The PDK used here is ASAP7 with modified .lib files: the timing, capacitance and power values were changed, while the .lef, .gds and wire RC files are unchanged. All results below are for the modified .lib, and differ from what the original PDK gives.

$ cat config.mk
export PLATFORM = asap7
export DESIGN_NAME = collision_scanner_flat
export DESIGN_NICKNAME = d
export VERILOG_FILES = /design/src/rtl/collision_scanner_if.sv /design/src/rtl/collision_scanner.sv /design/src/flat_wrapper.sv
export SDC_FILE = /design/constraint.sdc
export NUM_CORES = 1
export LEC_CHECK = 0
export ABC_AREA = 1
export BUFFER_PORTS_ARGS = -buffer_cell BUFx4_ASAP7_75t_R
export CORE_UTILIZATION = 30
export CORNER = WC
export DETAILED_ROUTE_END_ITERATION = 16
export PLACE_DENSITY = 0.54
export SKIP_LAST_GASP = 1
export SYNTH_ARGS = -nofsm -noshare
export SYNTH_HDL_FRONTEND = slang
export SYNTH_SLANG_ARGS = --single-unit
export WC_NLDM_LIB_FILES = /design/modified/asap7sc7p5t_AO_RVT_SS_nldm_211120.lib /design/modified/asap7sc7p5t_INVBUF_RVT_SS_nldm_220122.lib /design/modified/asap7sc7p5t_OA_RVT_SS_nldm_211120.lib /design/modified/asap7sc7p5t_SIMPLE_RVT_SS_nldm_211120.lib /design/modified/asap7sc7p5t_SEQ_RVT_SS_nldm_220123.lib
$ cat constraint.sdc
# times in ps, capacitances in fF
create_clock -name clk -period 4090 [get_ports clk]
set_input_delay 0 -clock clk [delete_from_list [all_inputs] [get_ports clk]]
set_output_delay 0 -clock clk [all_outputs]
set_load 2 [all_outputs]
$ cat src/rtl/collision_scanner_if.sv
// rtl/collision_scanner_if.sv - frame/result bundle between frame generator, collision scanner and game control
interface collision_scanner_if #(
    parameter int ROWS  = 16,
    parameter int COLS  = 16,
    parameter int LIVES = 3
);
    localparam int RW = $clog2(ROWS);
    localparam int CW = $clog2(COLS);
    localparam int NW = $clog2(ROWS * COLS + 1);
    localparam int LW = $clog2(LIVES + 1);

    logic                       restart;
    logic                       frame_valid;
    logic [ROWS-1:0][COLS-1:0]  GrnPixels;
    logic [ROWS-1:0][COLS-1:0]  RedPixels;
    logic                       busy;
    logic                       done;
    logic                       hit;
    logic [RW-1:0]              hit_row;
    logic [CW-1:0]              hit_col;
    logic [NW-1:0]              hit_count;
    logic [LW-1:0]              lives;
    logic                       gameover;
    logic                       overrun;
    logic                       grace_active;

    modport master (
        output restart, frame_valid, GrnPixels, RedPixels,
        input  busy, done, hit, hit_row, hit_col, hit_count,
               lives, gameover, overrun, grace_active
    );

    modport slave (
        input  restart, frame_valid, GrnPixels, RedPixels,
        output busy, done, hit, hit_row, hit_col, hit_count,
               lives, gameover, overrun, grace_active
    );
endinterface

$ cat src/rtl/collision_scanner.sv
// rtl/collision_scanner.sv - row-serial green/red overlap scanner with lives counter; COLLISION_GRACE_EN adds a post-hit grace window
module collision_scanner #(
    parameter int ROWS         = 16,
    parameter int COLS         = 16,
    parameter int LIVES        = 3,
    parameter int GRACE_FRAMES = 2
) (
    input  logic                 clk,
    input  logic                 rst,
    collision_scanner_if.slave   bus
);
    localparam int RW = $clog2(ROWS);
    localparam int CW = $clog2(COLS);
    localparam int NW = $clog2(ROWS * COLS + 1);
    localparam int LW = $clog2(LIVES + 1);

    typedef enum logic [1:0] {IDLE, SCAN, REPORT} state_t;

    state_t                     state_q, state_d;
    logic [ROWS-1:0][COLS-1:0]  grn_snap, red_snap;
    logic [RW-1:0]              row_q;
    logic [NW-1:0]              acc_q;
    logic                       found_q;
    logic [RW-1:0]              first_row_q;
    logic [CW-1:0]              first_col_q;

    logic                       done_q, hit_q, gameover_q, overrun_q;
    logic [RW-1:0]              hit_row_q;
    logic [CW-1:0]              hit_col_q;
    logic [NW-1:0]              hit_count_q;
    logic [LW-1:0]              lives_q;

    logic [COLS-1:0]            ov;
    logic [NW-1:0]              ov_cnt;
    logic [CW-1:0]              ov_col;
    logic                       last_row;
    logic                       grace_hold;
    logic                       soft_rst;

    assign soft_rst = rst || bus.restart;
    assign last_row = (row_q == RW'(ROWS - 1));

    // Overlap of the current row: pixel count and lowest overlapping column
    always_comb begin
        ov     = grn_snap[row_q] & red_snap[row_q];
        ov_cnt = '0;
        ov_col = '0;
        for (int c = COLS - 1; c >= 0; c--) begin
            ov_cnt = ov_cnt + NW'(ov[c]);
            if (ov[c]) begin
                ov_col = CW'(c);
            end
        end
    end

    // Next-state logic: accept in IDLE, one row per cycle, one report cycle
    always_comb begin
        state_d = state_q;
        case (state_q)
            IDLE:    if (bus.frame_valid) state_d = SCAN;
            SCAN:    if (last_row)        state_d = REPORT;
            REPORT:  state_d = IDLE;
            default: state_d = IDLE;
        endcase
    end

    // State register; restart aborts a scan exactly like rst
    always_ff @(posedge clk) begin
        if (soft_rst) begin
            state_q <= IDLE;
        end else begin
            state_q <= state_d;
        end
    end

    // Snapshot, accumulation, result registers, lives and sticky flags
    always_ff @(posedge clk) begin
        if (soft_rst) begin
            row_q       <= '0;
            acc_q       <= '0;
            found_q     <= 1'b0;
            first_row_q <= '0;
            first_col_q <= '0;
            done_q      <= 1'b0;
            hit_q       <= 1'b0;
            hit_row_q   <= '0;
            hit_col_q   <= '0;
            hit_count_q <= '0;
            lives_q     <= LW'(LIVES);
            gameover_q  <= 1'b0;
            overrun_q   <= 1'b0;
        end else begin
            done_q <= 1'b0;
            if (state_q != IDLE && bus.frame_valid) begin
                overrun_q <= 1'b1;
            end
            case (state_q)
                IDLE: begin
                    if (bus.frame_valid) begin
                        grn_snap    <= bus.GrnPixels;
                        red_snap    <= bus.RedPixels;
                        row_q       <= '0;
                        acc_q       <= '0;
                        found_q     <= 1'b0;
                        first_row_q <= '0;
                        first_col_q <= '0;
                    end
                end
                SCAN: begin
                    acc_q <= acc_q + ov_cnt;
                    if (!found_q && ov != '0) begin
                        found_q     <= 1'b1;
                        first_row_q <= row_q;
                        first_col_q <= ov_col;
                    end
                    row_q <= row_q + RW'(1);
                end
                REPORT: begin
                    done_q      <= 1'b1;
                    hit_q       <= found_q;
                    hit_row_q   <= first_row_q;
                    hit_col_q   <= first_col_q;
                    hit_count_q <= acc_q;
                    if (found_q && !grace_hold && lives_q != '0) begin
                        lives_q <= lives_q - LW'(1);
                        if (lives_q == LW'(1)) begin
                            gameover_q <= 1'b1;
                        end
                    end
                end
                default: ;
            endcase
        end
    end

`ifdef COLLISION_GRACE_EN
    localparam int GW = (GRACE_FRAMES > 0) ? $clog2(GRACE_FRAMES + 1) : 1;
    logic [GW-1:0] grace_q;

    assign grace_hold = (grace_q != '0);

    // Grace window: loaded by a life loss, counted down by every later report
    always_ff @(posedge clk) begin
        if (soft_rst) begin
            grace_q <= '0;
        end else if (state_q == REPORT) begin
            if (grace_hold) begin
                grace_q <= grace_q - GW'(1);
            end else if (found_q && lives_q != '0) begin
                grace_q <= GW'(GRACE_FRAMES);
            end
        end
    end

    assign bus.grace_active = grace_hold;
`else
    assign grace_hold       = 1'b0;
    assign bus.grace_active = 1'b0;
`endif

    assign bus.busy      = (state_q != IDLE);
    assign bus.done      = done_q;
    assign bus.hit       = hit_q;
    assign bus.hit_row   = hit_row_q;
    assign bus.hit_col   = hit_col_q;
    assign bus.hit_count = hit_count_q;
    assign bus.lives     = lives_q;
    assign bus.gameover  = gameover_q;
    assign bus.overrun   = overrun_q;
endmodule

$ cat src/flat_wrapper.sv
// flat-port wrapper written by rule: the top's interface ports become plain ports
module collision_scanner_flat 
#(
    parameter int ROWS         = 16,
    parameter int COLS         = 16,
    parameter int LIVES        = 3,
    parameter int GRACE_FRAMES = 2
)
  (clk, rst, bus_restart, bus_frame_valid, bus_GrnPixels, bus_RedPixels, bus_busy, bus_done, bus_hit, bus_hit_row, bus_hit_col, bus_hit_count, bus_lives, bus_gameover, bus_overrun, bus_grace_active);
  collision_scanner_if #(.ROWS(ROWS), .COLS(COLS), .LIVES(LIVES)) bus_i ();
  input  logic clk;
  input  logic rst;
  input wire logic [$bits(bus_i.restart)-1:0] bus_restart;
  input wire logic [$bits(bus_i.frame_valid)-1:0] bus_frame_valid;
  input wire logic [$bits(bus_i.GrnPixels)-1:0] bus_GrnPixels;
  input wire logic [$bits(bus_i.RedPixels)-1:0] bus_RedPixels;
  output wire logic [$bits(bus_i.busy)-1:0] bus_busy;
  output wire logic [$bits(bus_i.done)-1:0] bus_done;
  output wire logic [$bits(bus_i.hit)-1:0] bus_hit;
  output wire logic [$bits(bus_i.hit_row)-1:0] bus_hit_row;
  output wire logic [$bits(bus_i.hit_col)-1:0] bus_hit_col;
  output wire logic [$bits(bus_i.hit_count)-1:0] bus_hit_count;
  output wire logic [$bits(bus_i.lives)-1:0] bus_lives;
  output wire logic [$bits(bus_i.gameover)-1:0] bus_gameover;
  output wire logic [$bits(bus_i.overrun)-1:0] bus_overrun;
  output wire logic [$bits(bus_i.grace_active)-1:0] bus_grace_active;
  assign bus_i.restart = bus_restart;
  assign bus_i.frame_valid = bus_frame_valid;
  assign bus_i.GrnPixels = bus_GrnPixels;
  assign bus_i.RedPixels = bus_RedPixels;
  assign bus_busy = bus_i.busy;
  assign bus_done = bus_i.done;
  assign bus_hit = bus_i.hit;
  assign bus_hit_row = bus_i.hit_row;
  assign bus_hit_col = bus_i.hit_col;
  assign bus_hit_count = bus_i.hit_count;
  assign bus_lives = bus_i.lives;
  assign bus_gameover = bus_i.gameover;
  assign bus_overrun = bus_i.overrun;
  assign bus_grace_active = bus_i.grace_active;
  collision_scanner #(.ROWS(ROWS), .COLS(COLS), .LIVES(LIVES), .GRACE_FRAMES(GRACE_FRAMES)) u_core (.clk(clk), .rst(rst), .bus(bus_i));
endmodule
$ cat asap7_excerpts/config.mk
# Excerpt of asap7/config.mk
# A value set with ?= is a default, which the design's own settings replace.
export DONT_USE_CELLS          = *x1p*_ASAP7* *xp*_ASAP7*
export DONT_USE_CELLS          += SDF* ICG*
export MIN_ROUTING_LAYER       ?= M2
export MIN_CLK_ROUTING_LAYER   ?= M4
export MAX_ROUTING_LAYER       ?= M7
$ cat asap7_excerpts/tech.lef
# Excerpt of asap7/lef/asap7_tech_1x_201209.lef
LAYER M2
  TYPE ROUTING ;
  DIRECTION HORIZONTAL ;
  WIDTH 0.018 ;
  PITCH 0.045 0.036 ;
END M2
LAYER M3
  TYPE ROUTING ;
  DIRECTION VERTICAL ;
  PITCH 0.036 ;
  WIDTH 0.018 ;
END M3
LAYER M4
  TYPE ROUTING ;
  DIRECTION HORIZONTAL ;
  PITCH 0.048 ;
  WIDTH 0.024 ;
END M4
LAYER M5
  TYPE ROUTING ;
  DIRECTION VERTICAL ;
  PITCH 0.048 ;
  WIDTH 0.024 ;
END M5
LAYER M6
  TYPE ROUTING ;
  DIRECTION HORIZONTAL ;
  PITCH 0.064 ;
  WIDTH 0.032 ;
END M6
LAYER M7
  TYPE ROUTING ;
  DIRECTION VERTICAL ;
  PITCH 0.064 ;
  WIDTH 0.032 ;
  TYPE ROUTING ;
  DIRECTION VERTICAL ;
END M7
# Excerpt of asap7/lef/asap7sc7p5t_28_R_1x_220121a.lef
SITE asap7sc7p5t
  CLASS CORE ;
  SIZE 0.054 BY 0.270 ;
END asap7sc7p5t
$ cat asap7_excerpts/setRC.tcl
# Excerpt of asap7/setRC.tcl
# kohm/um and fF/um, for estimates until the routed wires are extracted.
set_layer_rc -layer M2 -resistance 4.62311E-02 -capacitance 1.84542E-01
set_layer_rc -layer M3 -resistance 3.63251E-02 -capacitance 1.53955E-01
set_layer_rc -layer M4 -resistance 2.03083E-02 -capacitance 1.89434E-01
set_layer_rc -layer M5 -resistance 1.93005E-02 -capacitance 1.71593E-01
set_layer_rc -layer M6 -resistance 1.18619E-02 -capacitance 1.76146E-01
set_layer_rc -layer M7 -resistance 1.25311E-02 -capacitance 1.47030E-01
set_wire_rc -signal -resistance 3.23151E-02 -capacitance 1.73323E-01
set_wire_rc -clock -resistance 5.13971E-02 -capacitance 1.44549E-01
$ cat asap7_excerpts/modified/cells.lib
/* Modified .lib (not the original ASAP7 values) */
/* Excerpt of the modified library that the flow read. It holds, for a selection of cell families,
   the type with the most instances after synthesis of run 1. Some cells of the worst setup path
   after synthesis of run 1 are included. Delay tables are given for some arcs of that path, cut to
   the rows and columns near its slews and loads. Of an arc's conditions, only those that set its
   delay on the path are kept. The other tables are samples, cut to their first index points. All
   files have the units and conditions of the first. Other cells, attributes and tables are omitted.
   */
/* /design/modified/asap7sc7p5t_AO_RVT_SS_nldm_211120.lib (modified) */
library (asap7sc7p5t_AO_RVT_SS_nldm_211120) {
  delay_model : table_lookup;
  capacitive_load_unit (1,ff);
  leakage_power_unit : "1pW";
  time_unit : "1ps";
  voltage_unit : "1V";
  nom_voltage : 0.63;
  lu_table_template (delay_template_7x7_x1) {
    variable_1 : input_net_transition;
    variable_2 : total_output_net_capacitance;
  }
  power_lut_template (power_template_7x7_x1) {
    variable_1 : input_transition_time;
    variable_2 : total_output_net_capacitance;
  }
  cell (AO21x1_ASAP7_75t_R) {
    area : 0.08748;
    leakage_power () {
      value : 2361.44;
    }
    pin (Y) {
      direction : output;
      function : "(A1 * A2) + (B)";
      internal_power () {
        related_pin : "B";
        when : "(!A1 * !A2)";
        rise_power (power_template_7x7_x1) {
          index_1 ("5, 10");
          index_2 ("0.72, 1.44");
          values ( \
            "0.0660539, 0.0682208", \
            "0.0641406, 0.0663913" \
          );
        }
      }
    }
    pin (A1) {
      direction : input;
      capacitance : 0.535086;
    }
    pin (A2) {
      direction : input;
      capacitance : 0.549382;
    }
    pin (B) {
      direction : input;
      capacitance : 0.550307;
    }
  }
  cell (AO22x1_ASAP7_75t_R) {
    area : 0.13122;
    pin (Y) {
      direction : output;
      function : "(A1 * A2) + (B1 * B2)";
      timing () {
        related_pin : "A2";
        timing_sense : positive_unate;
        timing_type : combinational;
        when : "(A1 * !B1 * B2)";
        cell_rise (delay_template_7x7_x1) {
          index_1 ("40, 80");
          index_2 ("0.72, 1.44");
          values ( \
            "43.5967, 49.4705", \
            "54.2581, 60.2931" \
          );
        }
      }
    }
    pin (A1) {
      direction : input;
      capacitance : 0.361312;
    }
    pin (A2) {
      direction : input;
      capacitance : 0.395906;
    }
    pin (B1) {
      direction : input;
      capacitance : 0.384602;
    }
    pin (B2) {
      direction : input;
      capacitance : 0.411196;
    }
  }
}
/* /design/modified/asap7sc7p5t_INVBUF_RVT_SS_nldm_220122.lib (modified) */
library (asap7sc7p5t_INVBUF_RVT_SS_nldm_211120) {
  lu_table_template (delay_template_7x7_x1) {
    variable_1 : input_net_transition;
    variable_2 : total_output_net_capacitance;
  }
  cell (BUFx12f_ASAP7_75t_R) {
    area : 0.26244;
    pin (Y) {
      direction : output;
      function : "A";
      timing () {
        related_pin : "A";
        timing_sense : positive_unate;
        timing_type : combinational;
        cell_fall (delay_template_7x7_x1) {
          index_1 ("20, 40, 80");
          index_2 ("5.76, 11.52");
          values ( \
            "36.6147, 41.0005", \
            "45.2406, 49.727", \
            "57.7929, 62.5202" \
          );
        }
      }
    }
    pin (A) {
      direction : input;
      capacitance : 2.02348;
    }
  }
  cell (BUFx2_ASAP7_75t_R) {
    area : 0.0729;
    leakage_power () {
      value : 3960.39;
    }
    pin (Y) {
      direction : output;
      function : "A";
    }
    pin (A) {
      direction : input;
      capacitance : 0.471045;
    }
  }
  cell (INVx1_ASAP7_75t_R) {
    area : 0.04374;
    leakage_power () {
      value : 912.234;
    }
    pin (Y) {
      direction : output;
      function : "!A";
      timing () {
        related_pin : "A";
        timing_sense : negative_unate;
        timing_type : combinational;
        cell_rise (delay_template_7x7_x1) {
          index_1 ("20, 40");
          index_2 ("2.88, 5.76");
          values ( \
            "39.5761, 64.3996", \
            "49.8228, 74.7182" \
          );
        }
      }
    }
    pin (A) {
      direction : input;
      capacitance : 0.422499;
    }
  }
}
/* /design/modified/asap7sc7p5t_OA_RVT_SS_nldm_211120.lib (modified) */
library (asap7sc7p5t_OA_RVT_SS_nldm_211120) {
  lu_table_template (delay_template_7x7_x1) {
    variable_1 : input_net_transition;
    variable_2 : total_output_net_capacitance;
  }
  cell (OA21x2_ASAP7_75t_R) {
    area : 0.10206;
    leakage_power () {
      value : 3244.38;
    }
    pin (Y) {
      direction : output;
      function : "(A1 * B) + (A2 * B)";
      timing () {
        related_pin : "A1";
        timing_sense : positive_unate;
        timing_type : combinational;
        cell_rise (delay_template_7x7_x1) {
          index_1 ("10, 20, 40");
          index_2 ("1.44, 2.88");
          values ( \
            "28.8728, 34.1601", \
            "32.0144, 37.2765", \
            "37.9671, 43.2107" \
          );
        }
      }
    }
    pin (A1) {
      direction : input;
      capacitance : 0.523265;
    }
    pin (A2) {
      direction : input;
      capacitance : 0.553782;
    }
    pin (B) {
      direction : input;
      capacitance : 0.54224;
    }
  }
}
/* /design/modified/asap7sc7p5t_SIMPLE_RVT_SS_nldm_211120.lib (modified) */
library (asap7sc7p5t_SIMPLE_RVT_SS_nldm_211120) {
  lu_table_template (delay_template_7x7_x1) {
    variable_1 : input_net_transition;
    variable_2 : total_output_net_capacitance;
  }
  power_lut_template (power_template_7x7_x1) {
    variable_1 : input_transition_time;
    variable_2 : total_output_net_capacitance;
  }
  cell (AND2x2_ASAP7_75t_R) {
    area : 0.08748;
    leakage_power () {
      value : 3952.31;
    }
    pin (Y) {
      direction : output;
      function : "(A * B)";
      timing () {
        related_pin : "A";
        timing_sense : positive_unate;
        timing_type : combinational;
        cell_rise (delay_template_7x7_x1) {
          index_1 ("5, 10");
          index_2 ("1.44, 2.88, 5.76");
          values ( \
            "47.3138, 56.8007, 73.5101", \
            "49.698, 59.1803, 75.9013" \
          );
        }
      }
      internal_power () {
        related_pin : "B";
        rise_power (power_template_7x7_x1) {
          index_1 ("5, 10");
          index_2 ("1.44, 2.88, 5.76");
          values ( \
            "0.120798, 0.126061, 0.130736", \
            "0.11932, 0.124235, 0.129038" \
          );
        }
      }
    }
    pin (A) {
      direction : input;
      capacitance : 0.407221;
    }
    pin (B) {
      direction : input;
      capacitance : 0.446253;
    }
  }
  cell (FAx1_ASAP7_75t_R) {
    area : 0.20412;
    leakage_power () {
      value : 5230.81;
    }
    pin (CON) {
      direction : output;
      function : "(!A * !B) + (!A * !CI) + (!B * !CI)";
    }
    pin (SN) {
      direction : output;
      function : "(A * B * !CI) + (A * !B * CI) + (!A * B * CI) + (!A * !B * !CI)";
      timing () {
        related_pin : "CON";
        timing_sense : negative_unate;
        timing_type : combinational_rise;
        when : "(!A * !B * CI)";
        cell_rise (delay_template_7x7_x1) {
          index_1 ("80, 160, 320");
          index_2 ("0.72, 1.44, 2.88");
          values ( \
            "55.6752, 71.7555, 97.3392", \
            "71.8858, 93.7977, 128.67", \
            "92.8397, 122.068, 169.157" \
          );
        }
      }
    }
    pin (A) {
      direction : input;
      capacitance : 1.76549;
    }
    pin (B) {
      direction : input;
      capacitance : 1.93176;
    }
    pin (CI) {
      direction : input;
      capacitance : 1.46591;
    }
  }
  cell (NAND2x1_ASAP7_75t_R) {
    area : 0.08748;
    leakage_power () {
      value : 1417.66;
    }
    pin (Y) {
      direction : output;
      function : "(!A) + (!B)";
      timing () {
        related_pin : "A";
        timing_sense : negative_unate;
        timing_type : combinational;
        cell_rise (delay_template_7x7_x1) {
          index_1 ("5, 10, 20");
          index_2 ("0.72, 1.44, 2.88");
          values ( \
            "17.0587, 22.4678, 33.058", \
            "18.9325, 24.388, 35.0222", \
            "22.9641, 28.3865, 39.021" \
          );
        }
      }
    }
    pin (A) {
      direction : input;
      capacitance : 0.934148;
    }
    pin (B) {
      direction : input;
      capacitance : 0.933688;
    }
  }
  cell (NOR2x1_ASAP7_75t_R) {
    area : 0.08748;
    leakage_power () {
      value : 2109.95;
    }
    pin (Y) {
      direction : output;
      function : "(!A * !B)";
    }
    pin (A) {
      direction : input;
      capacitance : 0.902597;
    }
    pin (B) {
      direction : input;
      capacitance : 0.917428;
    }
  }
  cell (NOR2x2_ASAP7_75t_R) {
    area : 0.1458;
    pin (Y) {
      direction : output;
      function : "(!A * !B)";
      timing () {
        related_pin : "B";
        timing_sense : negative_unate;
        timing_type : combinational;
        cell_rise (delay_template_7x7_x1) {
          index_1 ("20, 40");
          index_2 ("2.88, 5.76, 11.52");
          values ( \
            "30.7168, 44.0705, 70.4598", \
            "38.7198, 53.1172, 79.6094" \
          );
        }
      }
    }
    pin (A) {
      direction : input;
      capacitance : 1.73772;
    }
    pin (B) {
      direction : input;
      capacitance : 1.85013;
    }
  }
  cell (OR3x1_ASAP7_75t_R) {
    area : 0.08748;
    leakage_power () {
      value : 3076.45;
    }
    pin (Y) {
      direction : output;
      function : "(A) + (B) + (C)";
      timing () {
        related_pin : "A";
        timing_sense : positive_unate;
        timing_type : combinational;
        cell_rise (delay_template_7x7_x1) {
          index_1 ("5, 10");
          index_2 ("0.72, 1.44");
          values ( \
            "27.1436, 34.0201", \
            "29.6044, 36.5146" \
          );
        }
      }
    }
    pin (A) {
      direction : input;
      capacitance : 0.510736;
    }
    pin (B) {
      direction : input;
      capacitance : 0.47514;
    }
    pin (C) {
      direction : input;
      capacitance : 0.475624;
    }
  }
  cell (TIELOx1_ASAP7_75t_R) {
    area : 0.04374;
    leakage_power () {
      value : 3.7539;
    }
    pin (L) {
      direction : output;
      function : "0";
    }
  }
  cell (XOR2x2_ASAP7_75t_R) {
    area : 0.16038;
    leakage_power () {
      value : 5694.35;
    }
    pin (Y) {
      direction : output;
      function : "(A * !B) + (!A * B)";
      timing () {
        related_pin : "A";
        timing_sense : positive_unate;
        timing_type : combinational;
        when : "!B";
        cell_rise (delay_template_7x7_x1) {
          index_1 ("5, 10, 20");
          index_2 ("1.44, 2.88");
          values ( \
            "54.7503, 64.87", \
            "57.1644, 67.2625", \
            "61.3232, 71.4209" \
          );
        }
      }
    }
    pin (A) {
      direction : input;
      capacitance : 0.889618;
    }
    pin (B) {
      direction : input;
      capacitance : 0.946214;
    }
  }
}
/* /design/modified/asap7sc7p5t_SEQ_RVT_SS_nldm_220123.lib (modified) */
library (asap7sc7p5t_SEQ_RVT_SS_nldm_220123) {
  lu_table_template (delay_template_7x7) {
    variable_1 : input_net_transition;
    variable_2 : total_output_net_capacitance;
  }
  power_lut_template (passive_power_template_7x1) {
    variable_1 : input_transition_time;
  }
  cell (DFFHQNx1_ASAP7_75t_R) {
    area : 0.2916;
    leakage_power () {
      value : 6422.41;
    }
    pin (QN) {
      direction : output;
      function : "IQN";
      timing () {
        related_pin : "CLK";
        timing_sense : non_unate;
        timing_type : rising_edge;
        cell_fall (delay_template_7x7) {
          index_1 ("5, 10");
          index_2 ("1.44, 2.88, 5.76");
          values ( \
            "111.242, 130.074, 157.491", \
            "113.847, 132.698, 160.122" \
          );
        }
      }
    }
    pin (CLK) {
      direction : input;
      capacitance : 0.317113;
      internal_power () {
        when : "(!D * !QN)";
        fall_power (passive_power_template_7x1) {
          index_1 ("5, 10");
          values ( \
            "0.455815, 0.453691" \
          );
        }
      }
    }
    pin (D) {
      direction : input;
      capacitance : 0.372555;
    }
    ff (IQN,IQNN) {
      clocked_on : "CLK";
      next_state : "!D";
    }
  }
}
The following results are with the modified .lib, not the original.
# ---- Cells and area after synthesis of run 1, for the excerpt's cell types
# cell_type n total_area_um2
set synth_cell_usage {}
lappend synth_cell_usage {DFFHQNx1 559 163.004}
lappend synth_cell_usage {INVx1 529 23.138}
lappend synth_cell_usage {AO21x1 480 41.990}
lappend synth_cell_usage {AND2x2 461 40.328}
lappend synth_cell_usage {OA21x2 351 35.823}
lappend synth_cell_usage {BUFx2 184 13.414}
lappend synth_cell_usage {NAND2x1 164 14.347}
lappend synth_cell_usage {NOR2x1 45 3.937}
lappend synth_cell_usage {AO22x1 37 4.855}
lappend synth_cell_usage {OR3x1 28 2.449}
lappend synth_cell_usage {FAx1 12 2.449}
lappend synth_cell_usage {NOR2x2 6 0.875}
lappend synth_cell_usage {BUFx12f 2 0.525}
lappend synth_cell_usage {XOR2x2 2 0.321}
lappend synth_cell_usage {TIELOx1 1 0.044}
lappend synth_cell_usage {{types not in the excerpt (26)} 286 35.706}
lappend synth_cell_usage {{all cells} 3147 383.206}

# ---- Slew, load and delay along the worst setup path after synthesis of run 1
# OpenSTA, ideal clock, no wires.
dict set report synth_launch {
  path_kind {register to register}
  launch_clock_arrival_ps 0.0
}
# cell_type pins edges in_slew_ps fanout load_fF arc_delay_ps
set synth_arcs {}
lappend synth_arcs {DFFHQNx1 CLK->QN rise->fall 0.0 1 2.02 116.2}
lappend synth_arcs {BUFx12f A->Y fall->fall 66.4 10 10.43 57.3}
lappend synth_arcs {NOR2x2 B->Y fall->rise 24.1 6 4.58 40.3}
lappend synth_arcs {BUFx2 A->Y rise->rise 58.8 10 5.19 68.9}
lappend synth_arcs {BUFx2 A->Y rise->rise 54.4 10 4.41 64.1}
lappend synth_arcs {AO22x1 A2->Y rise->rise 47.7 1 0.52 44.0}
lappend synth_arcs {OA21x2 A1->Y rise->rise 18.4 1 0.52 28.2}
lappend synth_arcs {OA21x2 A1->Y rise->rise 13.2 1 1.06 28.5}
lappend synth_arcs {OAI22x1 B2->Y rise->fall 16.5 2 1.36 17.2}
lappend synth_arcs {INVx1 A->Y fall->rise 23.2 2 3.04 42.6}
lappend synth_arcs {FAx1 B->SN rise->fall 64.8 1 1.76 163.9}
lappend synth_arcs {FAx1 A->CON fall->rise 105.7 1 1.93 107.0}
lappend synth_arcs {{(+3 left out)} -- -- -- -- -- --}
lappend synth_arcs {FAx1 CON->SN fall->rise 85.3 1 1.77 79.2}
lappend synth_arcs {FAx1 A->SN rise->rise 159.0 2 1.28 155.7}
lappend synth_arcs {NOR2x1 A->Y rise->fall 146.4 2 2.24 84.5}
lappend synth_arcs {FAx1 A->CON fall->rise 86.2 2 1.01 81.3}
lappend synth_arcs {INVx1 A->Y rise->fall 112.3 1 1.76 54.0}
lappend synth_arcs {FAx1 A->CON fall->rise 58.6 3 2.07 94.1}
lappend synth_arcs {INVx1 A->Y rise->fall 148.0 2 1.74 61.3}
lappend synth_arcs {OAI21x1 B->Y fall->rise 68.0 1 0.89 20.2}
lappend synth_arcs {OAI21x1 A2->Y rise->fall 28.0 3 2.85 24.1}
lappend synth_arcs {AOI21x1 A2->Y fall->rise 38.2 1 1.19 26.7}
lappend synth_arcs {OAI21x1 B->Y rise->fall 54.7 1 0.92 22.8}
lappend synth_arcs {AOI21x1 A2->Y fall->rise 24.2 1 0.37 17.8}
dict set report synth_path_end {
  arrival_time_ps 1687.7
  required_time_ps 4047.1
  slack_ps 2359.4
}

The following results are with the modified .lib, not the original.
==> results.sh, run 1 <==
export IMPL_routed_wl_microns=13300
export IMPL_slowest_delay_ps=200
export IMPL_whs_ps=13.5
export IMPL_hold_class="primary input to register"
export IMPL_n_antenna_cell=0
export IMPL_power_density_nw_per_um2=601
export IMPL_finalMaxSlewViolations=0
export IMPL_final_cell_mix="BUFx2 (1707), DFFHQNx1 (555), BUFx4 (539), INVx1 (533), AO21x1 (480)"
export IMPL_hold_start="bus_GrnPixels[106]"
export IMPL_wl_per_cell_microns=2.37
export IMPL_dieWidth_microns=37.7
export IMPL_die_h_microns=37.7
export IMPL_final_min_clock_period_ps=2356
export IMPL_synth_comb_area_leader="compound AO/OA/AOI/OAI gates"
export IMPL_synth_distinct_cells=41
export IMPL_worst_path_most_repeated_cell="FAx1"
export IMPL_startpoint="u_core.row_q[0]$_SDFFE_PP0P_"
export IMPL_rows=132
export IMPL_post_route_period_util_pct=57.6
export IMPL_critPathSlowestCell="DFFHQNx3"
export IMPL_grt_max_degree=102
export IMPL_io_pins=541
export IMPL_leakage_nw=14900
export IMPL_clk_latency_ps=175
export IMPL_yosys_area_share_simple_pct=18.3
export IMPL_ys_warn_count=1
export IMPL_path_max_fanout=55
export IMPL_dp_hpwl_microns=9190
export IMPL_syn_area_per_cell_sq_um=0.122
export IMPL_drt_pass1_iter_count=4
export IMPL_viasPerCell=6.35
export IMPL_crit_reg2reg_launch="u_core.row_q[0]$_SDFFE_PP0P_"
export IMPL_synth_compound_area_share_pct=27.9
export IMPL_yosys_area_share_xor_xnor_pct=0.126
export IMPL_drc=0
export IMPL_path_class="register to register"
export IMPL_postCtsSetupBuffers=0
export IMPL_clkSlewWorstSetupHoldPaths_ps=29
export IMPL_cts_made_buffers=34
export IMPL_cts_root_buf="BUFx8"
export IMPL_clockBufferDepth=3
export IMPL_synth_nets=3675
export IMPL_ff2ff_setup_slack_ps=1734
export IMPL_cp_end_kind="register"
export IMPL_fmax_mhz=424
export IMPL_required_ps=4220
export IMPL_synth_seq_cells=559
export IMPL_hold_violations=0
export IMPL_syn_inst=3147
export IMPL_worstMarginPinSlew_ps=313
export IMPL_core_region_area_sq_um=1270
export IMPL_grt_ovfl_total=0
export IMPL_rsz0062_at_grt="no"
export IMPL_ctsHtreeMaxLevel=2
export IMPL_nNetsFinal=5787
export IMPL_layout_drive_gt1_share_pct=60.4
export IMPL_gp_congestion=0.584
export IMPL_mostFrequentLayoutCell="BUFx2"
export IMPL_synthAdderAreaFrac_pct=0.673
export IMPL_initial_core_util_pct=30.1
export IMPL_fin_setup_tns_ps=0
export IMPL_setup_violations=0
export IMPL_clock_sinks=559
export IMPL_status="finished, final reports clean"
export IMPL_grt_pass1_wl_microns=17600
export IMPL_grt_use_m2_pct=24.3
export IMPL_cts_tree="done"
export IMPL_die_area_sq_um=1420
export IMPL_busiest_layer="M2"
export IMPL_vias=35600
export IMPL_setup_worst_path_start_class="register"
export IMPL_m3_usage_pct=19.5
export IMPL_grt_pass1_vias=28900
export IMPL_ant_nets=0
export IMPL_portBuffers=539
export IMPL_peakVddDrop_uv=262
export IMPL_timing_slew_headroom_pct=2.07
export IMPL_clock_skew_ps=17.6
export IMPL_ys_seq_area_share_pct=42.5
export IMPL_area_delta_synth_final_pct=49.5
export IMPL_drtIter0Drc=683
export IMPL_globalRoutem4Util_pct=2.94
export IMPL_synthesis_area_sq_um=383
export IMPL_cap_violations=0
export IMPL_path_delay_family="adder cells"
export IMPL_path_cells="BUFx3 -> INVx11 -> NOR2x2 -> BUFx3 -> AO221x1 -> NAND2x1 -> AO21x1 -> NAND2x1 -> AND2x2 -> FAx1 -> FAx1 -> INVx1 -> FAx1 -> FAx1 -> NOR2x1 -> FAx1 -> INVx1 -> FAx1 -> INVx1 -> OAI21x1 -> OAI21x1 -> AOI21x1 -> OAI21x1 -> AOI21x1"
export IMPL_worst_path_buf_inv=6
export IMPL_grt_usage_pct=10.1
export IMPL_crit_arrival_ps=2486
## power breakdown
group	internal (W)	switching, W
Combinational	0.0000473	0.0000443
Clock	0.0000276	0.0000383
Sequential	0.000165	0.00000709
Total	0.000239	0.0000898
## routing by layer
layer	part of all wire, %	wire length (microns)
M4	8.3	1100
M6	0	0
M2	40	5340
M3	47	6300
M5	4.2	564
M7	0.038	5
## metrics by stage
| stage | cell area [sq um] | worst slack, ps | util (%) | total power [W] | instances |
|---|---|---|---|---|---|
| after global placement | 436 | 1789 | 34.3 | 0.000261 | 3847 |
| after detailed placement | 436 | 1753 | 34.3 | 0.000261 | 3847 |
| final | 573 | 1734 | 45.0 | 0.000344 | 5613 |
| after CTS | 506 | 1740 | 39.8 | 0.000335 | 4690 |
| after global routing | 573 | 1633 | 45.0 | 0.000355 | 5613 |
| after floorplan | 383 | 2359 | - | 0.000243 | 3147 |
## synthesized netlist by cell type, drive strengths merged
master,n,area share [%]
XNOR2,1,0.042
OA21,351,9.3
OR3,28,0.64
BUF,204,4.2
NOR3,1,0.042
OA211,4,0.12
NOR2,51,1.3
AND2,461,11
OA31,1,0.057
MAJ,1,0.034
TIELO,1,0.011
AND3,31,0.71
AOI21,61,1.9
NAND2,171,4.0
INV,541,6.3
OAI22,12,0.46
NAND3,21,0.98
AOI22,3,0.11
AO32,4,0.12
OR2,2,0.046
FA,12,0.64
DFFHQN,559,43
OAI21,51,1.6
AND4,2,0.053
AOI211,7,0.32
AO221,46,1.8
XOR2,2,0.084
OR4,1,0.027
AO21,480,11
AO22,37,1.3
## layout make-up
| class | instances | area (sq um) |
|---|---|---|
| tie | 1 | 0.0437 |
| tap | 331 | 9.65 |
| clock inverter | 17 | 1.44 |
| fill | 6296 | 699 |
| inverter | 541 | 24.2 |
| timing repair buffer | 2280 | 183 |
| clock buffer | 42 | 11.2 |
| sequential | 559 | 163 |
| multi-input combinational | 1842 | 180 |
## tightest hold or removal path: cells and delay by family
family	cells	cell delay (ps)
AO/OA/AOI/OAI	1	32
buffers and inverters	5	185
## what timing repair did
item,CTS,global route
hold buffers,784,923
gates resized for setup,0,0
hold endpoints to repair,550,360
## state kept, by name (all words and copies together), names as in the netlist
| register | count |
|---|---|
| u_core.grn_snap | 256 |
| u_core.red_snap | 256 |
| u_core.acc_q | 9 |
| u_core.bus.hit_count | 9 |
| u_core.bus.hit_col | 4 |
| u_core.bus.hit_row | 4 |
| u_core.first_col_q | 4 |
| u_core.first_row_q | 4 |
| u_core.row_q | 4 |
| u_core.bus.lives | 2 |
| u_core.state_q | 2 |
| u_core.bus.done | 1 |
| u_core.bus.gameover | 1 |
| u_core.bus.hit | 1 |
| u_core.bus.overrun | 1 |
| u_core.found_q | 1 |
## final timing paths
path         cells after the start                                    to
max                             24          u_core.acc_q[5]$_SDFFE_PP0P_
min                              6        u_core.grn_snap[106]$_DFFE_PP_
max reg2reg                     24          u_core.acc_q[5]$_SDFFE_PP0P_
min reg2reg                      1  u_core.bus.hit_count[0]$_SDFFE_PP0P_
## logic make-up (layout without fill, tap and decap cells)
family	after synthesis	count (layout)
XOR/XNOR	3	3
other	1	1
AO/OA/AOI/OAI	1057	1057
buffers and inverters	745	2880
flip-flops	559	559
AND/OR/NAND/NOR	769	769
adder cells (fa/ha/maj)	13	13
No activity file was read; power rests on OpenSTA's default activity.
==> run 2, diff against run 1 <==
--- a/config.mk
+++ b/config.mk
@@ -10,7 +10,7 @@
 export CORE_UTILIZATION = 30
 export CORNER = WC
 export DETAILED_ROUTE_END_ITERATION = 16
-export PLACE_DENSITY = 0.54
+export PLACE_DENSITY = 0.56
 export SKIP_LAST_GASP = 1
 export SYNTH_ARGS = -nofsm -noshare
 export SYNTH_HDL_FRONTEND = slang
==> constraint.sdc (replaced) <==
# times in ps, capacitances in fF
create_clock -name clk -period 1989 [get_ports clk]
set_input_delay 0 -clock clk [delete_from_list [all_inputs] [get_ports clk]]
set_output_delay 0 -clock clk [all_outputs]
set_load 2 [all_outputs]
The following results are with the modified .lib, not the original.
==> results.sh, run 2 (synthesis gave the netlist of run 1 again) <==
export IMPL_die_area_sq_um=1420
export IMPL_crit_arrival_ps=2022
export IMPL_path_max_fanout=51
export IMPL_worst_path_most_repeated_cell="FAx1"
export IMPL_cap_violations=0
export IMPL_post_route_period_util_pct=95.0
export IMPL_startpoint="u_core.row_q[1]$_SDFFE_PP0P_"
export IMPL_grt_max_degree=103
export IMPL_wl_per_cell_microns=2.38
export IMPL_grt_usage_pct=10.2
export IMPL_required_ps=2122
export IMPL_cts_made_buffers=35
export IMPL_cp_end_kind="register"
export IMPL_dp_hpwl_microns=9210
export IMPL_peakVddDrop_uv=573
export IMPL_initial_core_util_pct=30.1
export IMPL_n_antenna_cell=0
export IMPL_power_density_nw_per_um2=1210
export IMPL_ant_nets=0
export IMPL_critPathSlowestCell="DFFHQNx3"
export IMPL_leakage_nw=15200
export IMPL_clockBufferDepth=3
export IMPL_setup_worst_path_start_class="register"
export IMPL_clock_skew_ps=18.2
export IMPL_final_min_clock_period_ps=1890
export IMPL_drc=0
export IMPL_worstMarginPinSlew_ps=286
export IMPL_grt_ovfl_total=0
export IMPL_slowest_delay_ps=202
export IMPL_cts_root_buf="BUFx8"
export IMPL_die_h_microns=37.7
export IMPL_grt_pass1_vias=28900
export IMPL_nNetsFinal=5817
export IMPL_hold_class="primary input to register"
export IMPL_status="finished, final reports clean"
export IMPL_clkSlewWorstSetupHoldPaths_ps=28
export IMPL_grt_pass1_wl_microns=17700
export IMPL_cts_tree="done"
export IMPL_drt_pass1_iter_count=4
export IMPL_rows=132
export IMPL_dieWidth_microns=37.7
export IMPL_clock_sinks=559
export IMPL_layout_drive_gt1_share_pct=60.7
export IMPL_timing_rr_end="u_core.acc_q[5]$_SDFFE_PP0P_"
export IMPL_mostFrequentLayoutCell="BUFx2"
export IMPL_clk_latency_ps=179
export IMPL_vias=36000
export IMPL_area_delta_synth_final_pct=50.7
export IMPL_path_class="register to register"
export IMPL_hold_start="bus_GrnPixels[130]"
export IMPL_viasPerCell=6.37
export IMPL_drtIter0Drc=762
export IMPL_io_pins=541
export IMPL_gp_congestion=0.581
export IMPL_fmax_mhz=529
export IMPL_crit_reg2reg_launch="u_core.row_q[1]$_SDFFE_PP0P_"
export IMPL_path_cells="BUFx6f -> OA21x2 -> OA21x2 -> AO221x1 -> AND2x2 -> OA21x2 -> OAI22x1 -> INVx1 -> FAx1 -> FAx1 -> INVx1 -> FAx1 -> FAx1 -> BUFx3 -> NOR2x1 -> FAx1 -> INVx1 -> FAx1 -> INVx1 -> OAI21x1 -> OAI21x1 -> AOI21x1 -> OAI21x1 -> AOI21x1"
export IMPL_routed_wl_microns=13500
export IMPL_fillerInstances=6099
export IMPL_final_cell_mix="BUFx2 (1721), DFFHQNx1 (555), BUFx4 (539), INVx1 (530), AO21x1 (480)"
export IMPL_portBuffers=539
export IMPL_rsz0062_at_grt="no"
export IMPL_largestRegisters="u_core.grn_snap x256, u_core.red_snap x256"
export IMPL_timing_slew_headroom_pct=10.7
export IMPL_min_delay_path_depth=6
export IMPL_hold_end="u_core.grn_snap[130]$_DFFE_PP_"
export IMPL_ff2ff_setup_slack_ps=99
export IMPL_setup_violations=0
export IMPL_hold_violations=0
export IMPL_ctsHtreeMaxLevel=2
export IMPL_core_region_area_sq_um=1270
export IMPL_total_power_w=0.000702
export IMPL_finalMaxSlewViolations=0
export IMPL_utilization_pct=45.4
export IMPL_r2r_cells=24
-- run 2: changes by cell type in the layout (fill, tap and decap cells not counted), sizes merged --
cell     delta
CKINVDC     +3
BUF        +32
INV         -4
-- run 2: power breakdown --
part | switching, W | leakage (nW) | internal [W]
registers | 0.0000148 | 3410 | 0.000338
logic | 0.0000929 | 11200 | 0.0000983
clock network | 0.0000816 | 562 | 0.0000604
total | 0.000189 | 15200 | 0.000497
-- run 2: layout make-up --
cell class | instances | area, sq um | area share [%]
repair buffers | 2308 | 186 | 32.2
multi-input cells | 1842 | 180 | 31.2
flip-flops and latches | 559 | 163 | 28.2
inverters | 541 | 24.2 | 4.20
clock buffers | 46 | 11.9 | 2.06
well taps | 331 | 9.65 | 1.67
clock inverters | 15 | 2.20 | 0.381
repair inverters | 1 | 0.0875 | 0.0151
tie cells | 1 | 0.0437 | 0.00757
-- run 2: how the worst max path moves through the flow --
stage,to,slack (ps),depth (start not counted)
2_1_floorplan,u_core.acc_q[5]$_SDFFE_PP0P_,258,24
3_3_place_gp,u_core.acc_q[5]$_SDFFE_PP0P_,14,24
3_5_place_dp,u_core.acc_q[5]$_SDFFE_PP0P_,-18,23
4_1_cts,u_core.acc_q[5]$_SDFFE_PP0P_,8,25
5_1_grt,u_core.acc_q[7]$_SDFFE_PP0P_,11,25
6_report,u_core.acc_q[5]$_SDFFE_PP0P_,99,24
-- run 2: worst max-delay path: cells and delay by family (launching register included) --
kind	cells	cell delay [ps]
AO/OA/AOI/OAI	10	321
AND/OR/NAND/NOR	2	97
buffers and inverters	6	365
adder cells (fa/ha/maj)	6	792
flip-flops	1	202
-- run 2: repair_timing --
item                                   CTS  global route
gates cloned                             0             1
setup endpoints to repair                3             6
pin swaps                                2             7
setup buffers                            1            11
endpoints found under the hold margin  553           366
resized for setup                        0             4
hold buffers                           783           936
-- run 2: routing by layer --
metal / wire length [microns] / GRT usage (%) / part of all wire [%]
M7: 0 / 0 / 0
M6: 9 / 0 / 0.067
M5: 500 / 2.74 / 3.7
M4: 1200 / 2.99 / 8.9
M3: 6460 / 19.5 / 48
M2: 5280 / 24.5 / 39
-- run 2: through the flow --
stage	TNS (ps)	cell area, sq um	hold WS [ps]	worst slack, ps	std cells
2_1_floorplan	0	383	7.21	258	3147
3_3_place_gp	0	437	53.5	14.3	3849
3_5_place_dp	-28.6	437	53.6	-17.7	3849
4_1_cts	0	508	-95.2	8.17	4694
5_1_grt	0	578	-1.22	11.5	5644
6_report	0	578	14.5	99.2	5644
==> run 3, diff against run 2 <==
--- a/config.mk
+++ b/config.mk
@@ -7,10 +7,10 @@
 export LEC_CHECK = 0
 export ABC_AREA = 1
 export BUFFER_PORTS_ARGS = -buffer_cell BUFx4_ASAP7_75t_R
-export CORE_UTILIZATION = 30
+export CORE_UTILIZATION = 51
 export CORNER = WC
 export DETAILED_ROUTE_END_ITERATION = 16
-export PLACE_DENSITY = 0.56
+export PLACE_DENSITY = 0.82
 export SKIP_LAST_GASP = 1
 export SYNTH_ARGS = -nofsm -noshare
 export SYNTH_HDL_FRONTEND = slang
The following results are with the modified .lib, not the original.
==> results.sh, run 3 (synthesis gave the netlist of run 1 again) <==
export IMPL_status="finished, violations left"
export IMPL_violations="negative hold slack"
export IMPL_layout_drive_gt1_share_pct=60.5
export IMPL_required_ps=2139
export IMPL_intPower_w=0.000493
export IMPL_clk_latency_ps=197
export IMPL_utilization_pct=76.7
export IMPL_cp_end_kind="register"
export IMPL_design_area_sq_um=572
export IMPL_initial_core_util_pct=51.3
export IMPL_viasPerCell=7.14
export IMPL_finalWorstSetupSlack_ps=69.1
export IMPL_power_density_nw_per_um2=1240
export IMPL_grt_pass1_vias=30000
export IMPL_peakVddDrop_uv=864
export IMPL_portBuffers=539
export IMPL_topRoutingLayerUsed="M7"
export IMPL_ant_nets=0
export IMPL_path_max_fanout=23
export IMPL_seqPwrFrac_pct=50.5
export IMPL_slowest_delay_ps=203
export IMPL_hold_violations=125
export IMPL_rows=101
export IMPL_wl_m3_microns=7510
export IMPL_fmax_mhz=521
export IMPL_clockBufferDepth=3
export IMPL_n_antenna_cell=0
export IMPL_dpl_cell_area_sq_um=434
export IMPL_grt_max_degree=114
export IMPL_clkSlewWorstSetupHoldPaths_ps=30
export IMPL_total_power_w=0.000712
export IMPL_drtIter0Drc=1033
export IMPL_crit_arrival_ps=2070
export IMPL_grt_ovfl_total=0
export IMPL_critPathSlowestCell="DFFHQNx3"
export IMPL_finalMaxSlewViolations=0
export IMPL_area_delta_synth_final_pct=49.3
export IMPL_clock_skew_ps=27.7
export IMPL_cts_root_buf="BUFx8"
export IMPL_setup_violations=0
export IMPL_power_switching_w=0.000203
export IMPL_clock_sinks=559
export IMPL_drc=0
export IMPL_grt_usage_pct=15.5
export IMPL_m2_length_microns=4100
export IMPL_switching_share_pct=28.5
export IMPL_clkPwrFrac_pct=18.4
export IMPL_dr_wl_m4_microns=2110
export IMPL_timing_slew_headroom_pct=5.36
export IMPL_fin_cells=5537
export IMPL_dieWidth_microns=29.4
export IMPL_nNetsFinal=5789
export IMPL_worst_path_most_repeated_cell="FAx1"
export IMPL_post_route_period_util_pct=96.5
export IMPL_path_class="register to register"
export IMPL_leakage_nw=15200
export IMPL_post_place_ws_ps=-44.7
export IMPL_dp_cells=3769
export IMPL_die_h_microns=29.4
export IMPL_grt_pass1_wl_microns=16800
export IMPL_dp_hpwl_microns=7790
export IMPL_hold_class="primary input to register"
export IMPL_cts_made_buffers=29
export IMPL_routed_wl_microns=14900
export IMPL_setup_worst_path_start_class="register"
export IMPL_final_cell_mix="BUFx2 (1692), DFFHQNx1 (555), BUFx4 (539), INVx1 (528), AO21x1 (480)"
export IMPL_core_region_area_sq_um=747
export IMPL_drt_pass1_iter_count=5
export IMPL_vias=39600
export IMPL_combPwrFrac_pct=31.1
export IMPL_final_min_clock_period_ps=1920
export IMPL_die_area_sq_um=865
export IMPL_gp_congestion=0.602
export IMPL_io_pins=541
export IMPL_whs_ps=-89.2
export IMPL_cts_tree="done"
export IMPL_largestRegisters="u_core.grn_snap x256, u_core.red_snap x256"
export IMPL_worstMarginPinSlew_ps=303
export IMPL_ctsHtreeMaxLevel=1
export IMPL_wl_per_cell_microns=2.68
export IMPL_cap_violations=0
export IMPL_mostFrequentLayoutCell="BUFx2"
[run 3: changes by cell type in the layout (fill, tap and decap cells not counted), sizes merged]
cell and delta:
NOR2 +1, NAND2 +1, INV -3, BUF -28
[run 3: worst max-delay path, delay by kind of cell (launching register included)]
kind                     cells  cell delay, ps
AO/OA/AOI/OAI                7             224
flip-flops                   1             203
buffers and inverters        7             395
AND/OR/NAND/NOR              5             241
adder cells (fa/ha/maj)      6             806
[run 3: path summary, 6_finish.rpt]
| kind | end | cells after the start | slack [ps] | start |
|---|---|---|---|---|
| max | u_core.acc_q[7]$_SDFFE_PP0P_ | 25 | 69 | u_core.row_q[0]$_SDFFE_PP0P_ |
| min | u_core.red_snap[76]$_DFFE_PP_ | 3 | -89 | bus_RedPixels[76] |
| max reg2reg | u_core.acc_q[7]$_SDFFE_PP0P_ | 25 | 69 | u_core.row_q[0]$_SDFFE_PP0P_ |
| min reg2reg | u_core.bus.lives[0]$_SDFFE_PP1P_ | 1 | 108 | u_core.bus.lives[1]$_SDFFE_PP1P_ |
[run 3: layer usage]
layer  up-vias  track usage, %
M1       14200               -
M2       20200            34.1
M3        4198            32.4
M4         855            5.36
M5          36            3.85
M6          28               0
M7           -          0.0710
[run 3: power by group through the flow]
stage | Clock [W] | Combinational (W) | Sequential [W]
4_1_cts | 0.000126 | 0.000185 | 0.000356
2_1_floorplan | 0 | 0.000127 | 0.000363
3_3_place_gp | 0 | 0.000159 | 0.000365
5_1_grt | 0.000135 | 0.000228 | 0.000361
6_report | 0.000131 | 0.000221 | 0.000359
3_5_place_dp | 0 | 0.000160 | 0.000365
[run 3: what timing repair did]
item / in CTS / in global routing
gates cloned: 0 / 3
pin swaps: 5 / 8
setup endpoints to repair: 4 / 4
hold buffers: 767 / 924
setup buffers: 1 / 19
endpoints found under the hold margin: 553 / 414
resized for setup: 4 / 14
[run 3: cell type report]
class	count	area, sq um
sequential	559	163
fill	2735	174
tap	253	7.38
multi-input combinational	1844	180
inverter	541	24.2
clock buffer	41	10.1
tie	1	0.0437
timing repair buffer	2285	185
clock inverter	13	2.07
[run 3: per-stage QoR]
step	hold slack, ps	TNS, ps
finish	-89.2	0
floorplan	7.21	0
CTS	-103	0
detailed placement	53.6	-103
global route	-96.0	-7.35
global placement	53.4	0
